<file path="config.mk">
export PLATFORM = ihp-sg13g2
export DESIGN_NAME = wb_arbiter_flat
export DESIGN_NICKNAME = d
export VERILOG_FILES = /design/src/rtl/wb_arbiter_if.sv /design/src/rtl/wb_arbiter.sv /design/src/flat_wrapper.sv
export SDC_FILE = /design/constraint.sdc
export NUM_CORES = 1
export LEC_CHECK = 0
export ABC_AREA = 1
export BUFFER_PORTS_ARGS = -buffer_cell sg13g2_buf_2
export CORE_ASPECT_RATIO = 1.5
export CORE_MARGIN = 35
export CORE_UTILIZATION = 50
export DETAILED_ROUTE_END_ITERATION = 6
export PLACE_DENSITY = 0.75
export SYNTH_ARGS = -nofsm -noshare
export SYNTH_HDL_FRONTEND = slang
export SYNTH_SLANG_ARGS = --single-unit
</file>
<file path="constraint.sdc">
create_clock -name clk -period 0.96 [get_ports clk]
set_input_delay 0.144 -clock clk [delete_from_list [all_inputs] [get_ports clk]]
set_output_delay 0.144 -clock clk [all_outputs]
set_load 0.005 [all_outputs]
</file>
<file path="src/rtl/wb_arbiter_if.sv">
// Writeback arbiter bus: ALU result port, long-latency result port,
// register-file write port and FIFO occupancy. Port summary: alu_valid/ready/rd/data,
// ext_valid/ready/rd/data, wen/regW_sel/regW_i, fifo_count. master = arbiter side.
interface wb_arbiter_if #(
  parameter int FIFO_DEPTH = 2
);
  logic                          alu_valid;
  logic                          alu_ready;
  logic [4:0]                    alu_rd;
  logic [31:0]                   alu_data;
  logic                          ext_valid;
  logic                          ext_ready;
  logic [4:0]                    ext_rd;
  logic [31:0]                   ext_data;
  logic                          wen;
  logic [4:0]                    regW_sel;
  logic [31:0]                   regW_i;
  logic [$clog2(FIFO_DEPTH):0]   fifo_count;

  // Arbiter side: consumes results, drives the register-file write port.
  modport master (
    input  alu_valid, alu_rd, alu_data, ext_valid, ext_rd, ext_data,
    output alu_ready, ext_ready, wen, regW_sel, regW_i, fifo_count
  );

  // Environment side: pipeline, long-latency unit and register file.
  modport slave (
    output alu_valid, alu_rd, alu_data, ext_valid, ext_rd, ext_data,
    input  alu_ready, ext_ready, wen, regW_sel, regW_i, fifo_count
  );
endinterface

</file>
<file path="src/rtl/wb_arbiter.sv">
// Writeback arbiter: merges ALU results and FIFO-buffered long-latency results
// onto the single register-file write port. ALU wins unless the FIFO head has lost
// STARVE_LIMIT times in a row. Ports: clk, rst_n, bus (wb_arbiter_if.master).
// Latency: ALU 1 cycle, ext >= 2 cycles. Backpressure: alu_ready low only in FORCE,
// ext_ready = !full. Optional macro WB_X0_FILTER_EN suppresses wen for rd==0.
module wb_arbiter #(
  parameter int FIFO_DEPTH   = 2,
  parameter int STARVE_LIMIT = 4
) (
  input  logic             clk,
  input  logic             rst_n,
  wb_arbiter_if.master     bus
);
  localparam int PW = $clog2(FIFO_DEPTH);
  localparam int CW = PW + 1;

  typedef enum logic {NORMAL, FORCE} state_t;

  state_t        state;
  logic [PW-1:0] wr_ptr, rd_ptr;
  logic [CW-1:0] count;
  logic [3:0]    starve_cnt;
  logic [4:0]    rd_mem   [FIFO_DEPTH];
  logic [31:0]   data_mem [FIFO_DEPTH];

  logic          wen_q;
  logic [4:0]    sel_q;
  logic [31:0]   dat_q;

  logic          empty, full, push;
  logic          grant_alu, grant_fifo;
  logic [4:0]    g_rd;
  logic [31:0]   g_data;
  logic [3:0]    starve_nxt;
  logic          wr_en;

  always_comb begin
    empty      = (count == '0);
    full       = (count == CW'(FIFO_DEPTH));
    // Enqueue never looks at this cycle's dequeue: readiness comes from the registered count.
    push       = bus.ext_valid && !full;
    grant_alu  = (state == NORMAL) && bus.alu_valid;
    // FORCE is only ever entered with a non-empty FIFO, so no empty check is needed there.
    grant_fifo = (state == FORCE) || (!bus.alu_valid && !empty);
    g_rd       = grant_fifo ? rd_mem[rd_ptr]   : bus.alu_rd;
    g_data     = grant_fifo ? data_mem[rd_ptr] : bus.alu_data;

    starve_nxt = starve_cnt;
    if (grant_fifo || empty)
      starve_nxt = '0;
    else if (grant_alu && starve_cnt != 4'(STARVE_LIMIT))
      starve_nxt = starve_cnt + 4'd1;

`ifdef WB_X0_FILTER_EN
    wr_en = (g_rd != 5'd0);
`else
    wr_en = 1'b1;
`endif
  end

  assign bus.ext_ready  = !full;
  assign bus.alu_ready  = (state == NORMAL);
  assign bus.wen        = wen_q;
  assign bus.regW_sel   = sel_q;
  assign bus.regW_i     = dat_q;
  assign bus.fifo_count = count;

  // Storage carries no reset: entries are only read once counted valid.
  always_ff @(posedge clk) begin
    if (push) begin
      rd_mem[wr_ptr]   <= bus.ext_rd;
      data_mem[wr_ptr] <= bus.ext_data;
    end
  end

  always_ff @(posedge clk or negedge rst_n) begin
    if (!rst_n) begin
      state      <= NORMAL;
      wr_ptr     <= '0;
      rd_ptr     <= '0;
      count      <= '0;
      starve_cnt <= '0;
      wen_q      <= 1'b0;
      sel_q      <= '0;
      dat_q      <= '0;
    end else begin
      // Pointer width equals log2(depth), so increment wraps modulo depth.
      if (push)       wr_ptr <= wr_ptr + PW'(1);
      if (grant_fifo) rd_ptr <= rd_ptr + PW'(1);

      case ({push, grant_fifo})
        2'b10:   count <= count + CW'(1);
        2'b01:   count <= count - CW'(1);
        default: count <= count;
      endcase

      starve_cnt <= starve_nxt;
      // Saturation only occurs while the FIFO holds something, so the
      // saturated count alone identifies FORCE for the next cycle.
      state <= (starve_nxt == 4'(STARVE_LIMIT)) ? FORCE : NORMAL;

      if (grant_alu || grant_fifo) begin
        wen_q <= wr_en;
        sel_q <= g_rd;
        dat_q <= g_data;
      end else begin
        wen_q <= 1'b0;
      end
    end
  end
endmodule

</file>
<file path="src/flat_wrapper.sv">
// flat-port wrapper written by rule: the top's interface ports become plain ports
module wb_arbiter_flat 
#(
  parameter int FIFO_DEPTH   = 2,
  parameter int STARVE_LIMIT = 4
)
  (clk, rst_n, bus_alu_valid, bus_alu_rd, bus_alu_data, bus_ext_valid, bus_ext_rd, bus_ext_data, bus_alu_ready, bus_ext_ready, bus_wen, bus_regW_sel, bus_regW_i, bus_fifo_count);
  wb_arbiter_if #(.FIFO_DEPTH(FIFO_DEPTH)) bus_i ();
  input  logic clk;
  input  logic rst_n;
  input wire logic [$bits(bus_i.alu_valid)-1:0] bus_alu_valid;
  input wire logic [$bits(bus_i.alu_rd)-1:0] bus_alu_rd;
  input wire logic [$bits(bus_i.alu_data)-1:0] bus_alu_data;
  input wire logic [$bits(bus_i.ext_valid)-1:0] bus_ext_valid;
  input wire logic [$bits(bus_i.ext_rd)-1:0] bus_ext_rd;
  input wire logic [$bits(bus_i.ext_data)-1:0] bus_ext_data;
  output wire logic [$bits(bus_i.alu_ready)-1:0] bus_alu_ready;
  output wire logic [$bits(bus_i.ext_ready)-1:0] bus_ext_ready;
  output wire logic [$bits(bus_i.wen)-1:0] bus_wen;
  output wire logic [$bits(bus_i.regW_sel)-1:0] bus_regW_sel;
  output wire logic [$bits(bus_i.regW_i)-1:0] bus_regW_i;
  output wire logic [$bits(bus_i.fifo_count)-1:0] bus_fifo_count;
  assign bus_i.alu_valid = bus_alu_valid;
  assign bus_i.alu_rd = bus_alu_rd;
  assign bus_i.alu_data = bus_alu_data;
  assign bus_i.ext_valid = bus_ext_valid;
  assign bus_i.ext_rd = bus_ext_rd;
  assign bus_i.ext_data = bus_ext_data;
  assign bus_alu_ready = bus_i.alu_ready;
  assign bus_ext_ready = bus_i.ext_ready;
  assign bus_wen = bus_i.wen;
  assign bus_regW_sel = bus_i.regW_sel;
  assign bus_regW_i = bus_i.regW_i;
  assign bus_fifo_count = bus_i.fifo_count;
  wb_arbiter #(.FIFO_DEPTH(FIFO_DEPTH), .STARVE_LIMIT(STARVE_LIMIT)) u_core (.clk(clk), .rst_n(rst_n), .bus(bus_i));
endmodule
</file>
==> results_dict.tcl, run 1 <==
set metrics [dict create \
    outcome "finished with violations" \
    violations "max-fanout violations, negative setup slack" \
    fill_cells 854 \
    path_class "reg -> reg" \
    cap_violations 0 \
    std_cell_rows 46 \
    cts_buffers 49 \
    gp_congestion 0.567 \
    wl_metal2_um 14800 \
    grt_max_degree 17 \
    drive_above_1_share_pct 28.5 \
    wl_metal3_um 10200 \
    setup_viol 2 \
    crit_start "u_core.bus.fifo_count[1]$_DFFE_PN0P_" \
    drv_slew 0 \
    clk_latency_ns 0.37 \
    vias_per_cell 5.45 \
    fin_ws_ns -0.00761 \
    route.metal4.wl_um 1200 \
    ys_types 22 \
    synth_ff_type "dfrbpq_1" \
    grt_first_pass_wirelength_um 37900 \
    yosys_warnings 1 \
    power.share.clock_pct 29.0 \
    core-area_um2 20600 \
    drc_errors 0 \
    dpl_cell_area_um2 12300 \
    cts_root_buf "buf_8" \
    ys_seq_elements 121 \
    htree_levels 5 \
    fmax_mhz 1030 \
    synth.most_common_cell "nand2_1" \
    share_seq_of_total_power_pct 45.1 \
    hold_start "bus_alu_data[3]" \
    nNetsFinal 1085 \
    period_needed_ns 0.968 \
    die_y_um 248 \
    finalCritPeriodShare_pct 101 \
    postRouteAntennaNets 0 \
    cp_max_fo 8 \
    hold_viol 0 \
    tap_cells 0 \
    routed_wirelength_um 26200 \
    synth_area_leader_cell "dfrbpq_1" \
    synth_area_per_cell_um2 16.5 \
    maxSlewHeadroom_pct 90.8 \
    p_leak_nw 472 \
    postLayoutCellArea_um2 15500 \
    yosys-top-cells-count "172 x nand2_1, 121 x dfrbpq_1, 106 x o21ai_1" \
    netlist.area_leader.share_pct 56.1 \
    synth_area_um2 10600 \
    yosysSeqAreaShare_pct 56.1 \
    vias 5512 \
    critPathLaunchType "register" \
    skew_ns 0.0118 \
    clock-sinks 121 \
    synth.area.top_cells "dfrbpq_1 56%, nand2_1 12%, o21ai_1 9.1%" \
    areaGrowthSynthToFinish_pct 46.3 \
    swShare_pct 24.5 \
    wl_per_cell_um 25.9 \
    rsz0062_at_grt "true" \
    p_per_area_nw_per_um2 1540 \
    start_util_pct 51.3 \
    grt_pass1_vias 5319 \
    power_w 0.0238 \
    worst_pin_slew_ns 0.230 \
    p_switching_w 0.00582 \
    synthCells 639 \
    drt_first_pass_iters 5 \
    tns_ns -0.00950 \
    arrival_ns 1.19 \
    antenna_found_initial 0 \
    dp_hpwl_um 18300 \
    worstSetupEndpointType "register" \
    cts_tree "done" \
    path_clk_slew_ns 0.03 \
    internal_power_w 0.0180 \
    hold_class "in -> reg" \
    drt_iter0_markers 387 \
    die_area_um2 46800 \
    clockBufferDepth 3 \
    drv_fanout 1 \
    r2r_start "u_core.bus.fifo_count[1]$_DFFE_PN0P_" \
    antennaDiodeCount 0 \
    pin_count 120 \
    comb_power_share_pct 25.9 \
    worstPathRequired_ns 1.18 \
    grt_overflow_total 0 \
    peakVddDrop_mv 30.0 \
    fp.dieW_um 189 \
    gr-usage-all-layers_pct 7.11 \
    io_buffers 119 \
]
==> worst max-delay path, cell delays in order (launching register included) <==
cell and delay (ns):
dfrbpq_2 0.20, nor2_2 0.09, nand2_2 0.09, nor2_2 0.14, buf_8 0.12, buf_16 0.08, nand2_2 0.04, o21ai_1 0.06
==> logic make-up (layout without fill, tap and decap cells) <==
logic type	count (synthesis)	after routing	share of synthesized area [%]
AOI/OAI and AO/OA	129	129	11.1
DFF	121	121	56.1
and+or+nand+nor	292	292	22.7
buffers and inverters	93	393	9.73
xor gates and xnor gates	3	3	0.412
other	1	74	0.0686
==> area by class of cell <==
type                    instances  area [µm²]  area share [%]
inverters                      55         318            2.05
repair buffers                282        3450            22.3
multi-input cells             424        3690            23.9
clock inverters                 7        38.1           0.246
flip-flops and latches        121        5930            38.4
clock buffers                  49        1500            9.72
tie cells                      74         537            3.47
==> stage by stage <==
stage               utilization, %  worst slack [ns]  cells  hold slack, ns
finish                        75.1          -0.00761   1012          0.0244
global route                  75.1           -0.0853   1012          0.0177
CTS                           72.4           0.00198    990         0.00133
detailed placement            59.9           -0.0768    874           0.273
global placement              59.8            0.0254    872           0.259
floorplan                        -            0.0931    712           0.241
==> cells in the final DEF (no fill, tap or decap), types with 15 or more instances in the layout <==
master	count
dfrbpq_1	117
buf_8	55
buf_4	17
o21ai_1	106
tiehi	74
nand2_2	24
buf_16	19
nand2b_1	34
a21oi_1	21
nand3_1	33
dlygate4sd3_1	60
inv_1	58
nand2_1	155
buf_2	143
buf_1	37
nor2b_1	15
==> flip-flops by register name, indices dropped and copies added (netlist names) <==
| register | cells |
|---|---|
| u_core.state | 1 |
| u_core.wr_ptr | 1 |
| u_core.starve_cnt | 4 |
| u_core.data_mem | 64 |
| u_core.bus.regW_i | 32 |
| u_core.bus.regW_sel | 5 |
| u_core.rd_ptr | 1 |
| u_core.bus.fifo_count | 2 |
| u_core.bus.wen | 1 |
| u_core.rd_mem | 10 |
==> per-layer routing <==
layer | vias up | part of all wire, % | GRT usage, %
Metal2 | 2514 | 56 | 19.2
Metal3 | 195 | 39 | 10.0
Metal5 | - | 0 | 0
Metal4 | 0 | 4.6 | 0.167
Metal1 | 2803 | - | -
==> power by group through the flow <==
stage	Sequential [W]	Clock, W	Combinational (W)
floorplan	0.0105	0	0.00361
global placement	0.0106	0	0.00501
global route	0.0109	0.00719	0.00678
finish	0.0107	0.00690	0.00616
CTS	0.0107	0.00691	0.00549
detailed placement	0.0107	0	0.00520
==> repair_timing <==
item / 4_1_cts / 5_1_grt
setup endpoints to repair: 31 / 69
hold buffers: 60 / 0
resized for setup: 17 / 63
setup buffers: 0 / 22
pin swaps: 0 / 17
endpoints found under the hold margin: 97 / 0
==> final timing paths <==
kind                            slack (ns)  cells after the start                           endpoint
worst min register to register        0.28                      1     u_core.starve_cnt[0]$_DFF_PN0_
worst min-delay path                  0.02                      3   u_core.bus.regW_i[3]$_DFFE_PN0P_
min in group asynchronous             0.04                      1     u_core.starve_cnt[0]$_DFF_PN0_
max in group asynchronous             0.59                      3  u_core.bus.regW_i[20]$_DFFE_PN0P_
worst max-delay path                -0.008                      7  u_core.bus.regW_i[31]$_DFFE_PN0P_
worst max register to register      -0.008                      7  u_core.bus.regW_i[31]$_DFFE_PN0P_
(Power assumes the default switching activity.)
==> run 2, diff against run 1 <==
--- a/config.mk
+++ b/config.mk
@@ -11,6 +11,7 @@
 export CORE_MARGIN = 35
 export CORE_UTILIZATION = 50
 export DETAILED_ROUTE_END_ITERATION = 6
+export HOLD_SLACK_MARGIN = 0.12
 export PLACE_DENSITY = 0.75
 export SYNTH_ARGS = -nofsm -noshare
 export SYNTH_HDL_FRONTEND = slang
==> run 2 against run 1 <==
Net effect:
- the flow still finishes with violations (max-fanout violations, negative setup slack)
- register-to-register slack got worse by 0.04 ns
- final cell count rose by 1.6%
- critical path depth rose by 1
- maximum frequency fell by 3.5%
- power rose by 0.90%
- clock power barely moved
- flip-flop and latch count did not move
- setup slack got worse by 0.035 ns
- first-iteration DRC count rose by 21%
- sequential share of layout area fell by 0.81 points
- combinational power rose by 3%
- largest cell class unchanged
==> results_dict.tcl, run 2 (same netlist as run 1, synthesis figures left out) <==
set metrics [dict create \
    drt_iter0_markers 470 \
    cp_max_fo 5 \
    cts_tree "done" \
    drive_above_1_share_pct 28.7 \
    wl_metal3_um 10300 \
    clk_latency_ns 0.37 \
    power_w 0.0240 \
    period_needed_ns 1.00 \
    antenna_found_initial 0 \
    grt_pass1_vias 5431 \
    wl_per_cell_um 26.6 \
    path_cells "buf_1, nor3_2, nor2_2, buf_8, buf_1, buf_1, nor2_2, o21ai_1" \
    worstPathRequired_ns 1.19 \
    p_per_area_nw_per_um2 1520 \
    hold_class "reg -> reg" \
    skew_ns 0.00638 \
    drv_fanout 1 \
    p_leak_nw 466 \
    drt_first_pass_iters 5 \
    postRouteAntennaNets 0 \
    outcome "finished with violations" \
    dp_hpwl_um 18300 \
    clockBufferDepth 3 \
    cpMostUsedCell "buf_1" \
    drc_errors 0 \
    tap_cells 0 \
    busiest_layer "Metal2" \
    core-area_um2 20600 \
    gp_congestion 0.567 \
    setup_viol 16 \
    cap_violations 0 \
    peakVddDrop_mv 22.4 \
    path_class "reg -> reg" \
    path_clk_slew_ns 0.02 \
    rsz0062_at_grt "true" \
    regToRegSetupSlack_ns -0.04 \
    cts_root_buf "buf_8" \
    maxSlewHeadroom_pct 90.7 \
    critPathLaunchType "register" \
    arrival_ns 1.24 \
    critPathSlowestCell "dfrbpq_2" \
    die_y_um 248 \
    fmax_mhz 997 \
    cts_buffers 49 \
    pin_count 120 \
    die_area_um2 46800 \
    layout_commonest_cell "nand2_1" \
    hold_viol 0 \
    clock-sinks 121 \
    std_cell_rows 46 \
    metal4_usage_pct 0.102 \
    htree_levels 5 \
    antennaDiodeCount 0 \
    whs_ns 0.280 \
    largest_reg_flops 64 \
    postLayoutCellArea_um2 15800 \
    areaGrowthSynthToFinish_pct 49.5 \
    grtUsagemetal3_pct 10.0 \
    vias_per_cell 5.50 \
    finalCritPeriodShare_pct 104 \
    fp.dieW_um 189 \
    drv_slew 0 \
    grt_first_pass_wirelength_um 38600 \
    gr-usage-all-layers_pct 7.23 \
    vias 5655 \
    dpl_cell_area_um2 12300 \
    start_util_pct 51.3 \
    grt_max_degree 17 \
    violations "max-fanout violations, negative setup slack" \
    grt_overflow_total 0 \
    nNetsFinal 1101 \
    route.metal4.wl_um 1450 \
    use_metal2_pct 19.8 \
    wl_metal2_um 15600 \
    fin_ws_ns -0.0431 \
    routed_wirelength_um 27300 \
    fill_cells 789 \
    max_flop_register "u_core.data_mem" \
    worst_pin_slew_ns 0.234 \
    io_buffers 119 \
    worstSetupEndpointType "register" \
    final_cell_mix "150 x nand2_1, 145 x buf_2, 117 x dfrbpq_1" \
    critPathMaxStageDelay_ns 0.21 \
]
## run 2: cell types whose count changed in the layout (fill, tap and decap cells not counted), moves of 2 or more
cell,previous run,this run
buf_2,143,145
buf_4,17,13
dlygate4sd3_1,60,77
nand2_1,155,150
nand2_2,24,29
## run 2: worst paths after layout
check,end,cells after the start,from
max,u_core.bus.regW_i[11]$_DFFE_PN0P_,8,u_core.bus.fifo_count[1]$_DFFE_PN0P_
min,u_core.starve_cnt[0]$_DFF_PN0_,1,u_core.starve_cnt[0]$_DFF_PN0_
max reg2reg,u_core.bus.regW_i[11]$_DFFE_PN0P_,8,u_core.bus.fifo_count[1]$_DFFE_PN0P_
min reg2reg,u_core.starve_cnt[0]$_DFF_PN0_,1,u_core.starve_cnt[0]$_DFF_PN0_
max in group asynchronous,u_core.bus.regW_i[20]$_DFFE_PN0P_,4,rst_n
min in group asynchronous,u_core.starve_cnt[0]$_DFF_PN0_,2,rst_n
## run 2: where the power goes
group / switching [W] / internal (W)
Clock: 0.00197 / 0.00495
Sequential: 0.000851 / 0.00992
Combinational: 0.00316 / 0.00317
## run 2: worst max-delay path, delay by kind of cell, from the launching register on
family,cells,cell delay [ns]
buf+inv,4,0.37
simple gates,3,0.22
compound gates,1,0.08
flops,1,0.21
## run 2: repair_timing
item	CTS	global route
setup endpoints to repair	31	69
setup buffers	0	21
hold endpoints to repair	115	0
gates resized for setup	17	73
hold buffers	77	0
pin swaps	0	21
## run 2: layer usage
metal | vias up | share of wire (%)
Metal5 | - | 0.066
Metal4 | 2 | 5.3
Metal3 | 230 | 38
Metal2 | 2586 | 57
Metal1 | 2837 | -
## run 2: final cells by class
class                   count  area, µm²  area share, %
flip-flops and latches    121       5930           37.6
repair buffers            298       3750           23.7
multi-input cells         424       3720           23.6
clock buffers              49       1500           9.52
tie cells                  74        537           3.40
inverters                  55        321           2.03
clock inverters             7       38.1          0.241
## run 2: stage by stage
step / setup TNS (ns) / worst slack (ns) / instances / utilization [%]
final: -0.234 / -0.0431 / 1028 / 76.7
after floorplan: 0 / 0.0931 / 712 / -
after detailed placement: -0.804 / -0.0768 / 874 / 59.9
after global placement: 0 / 0.0254 / 872 / 59.8
after CTS: 0 / 0.00192 / 1007 / 73.7
after global routing: -4.00 / -0.108 / 1028 / 76.7
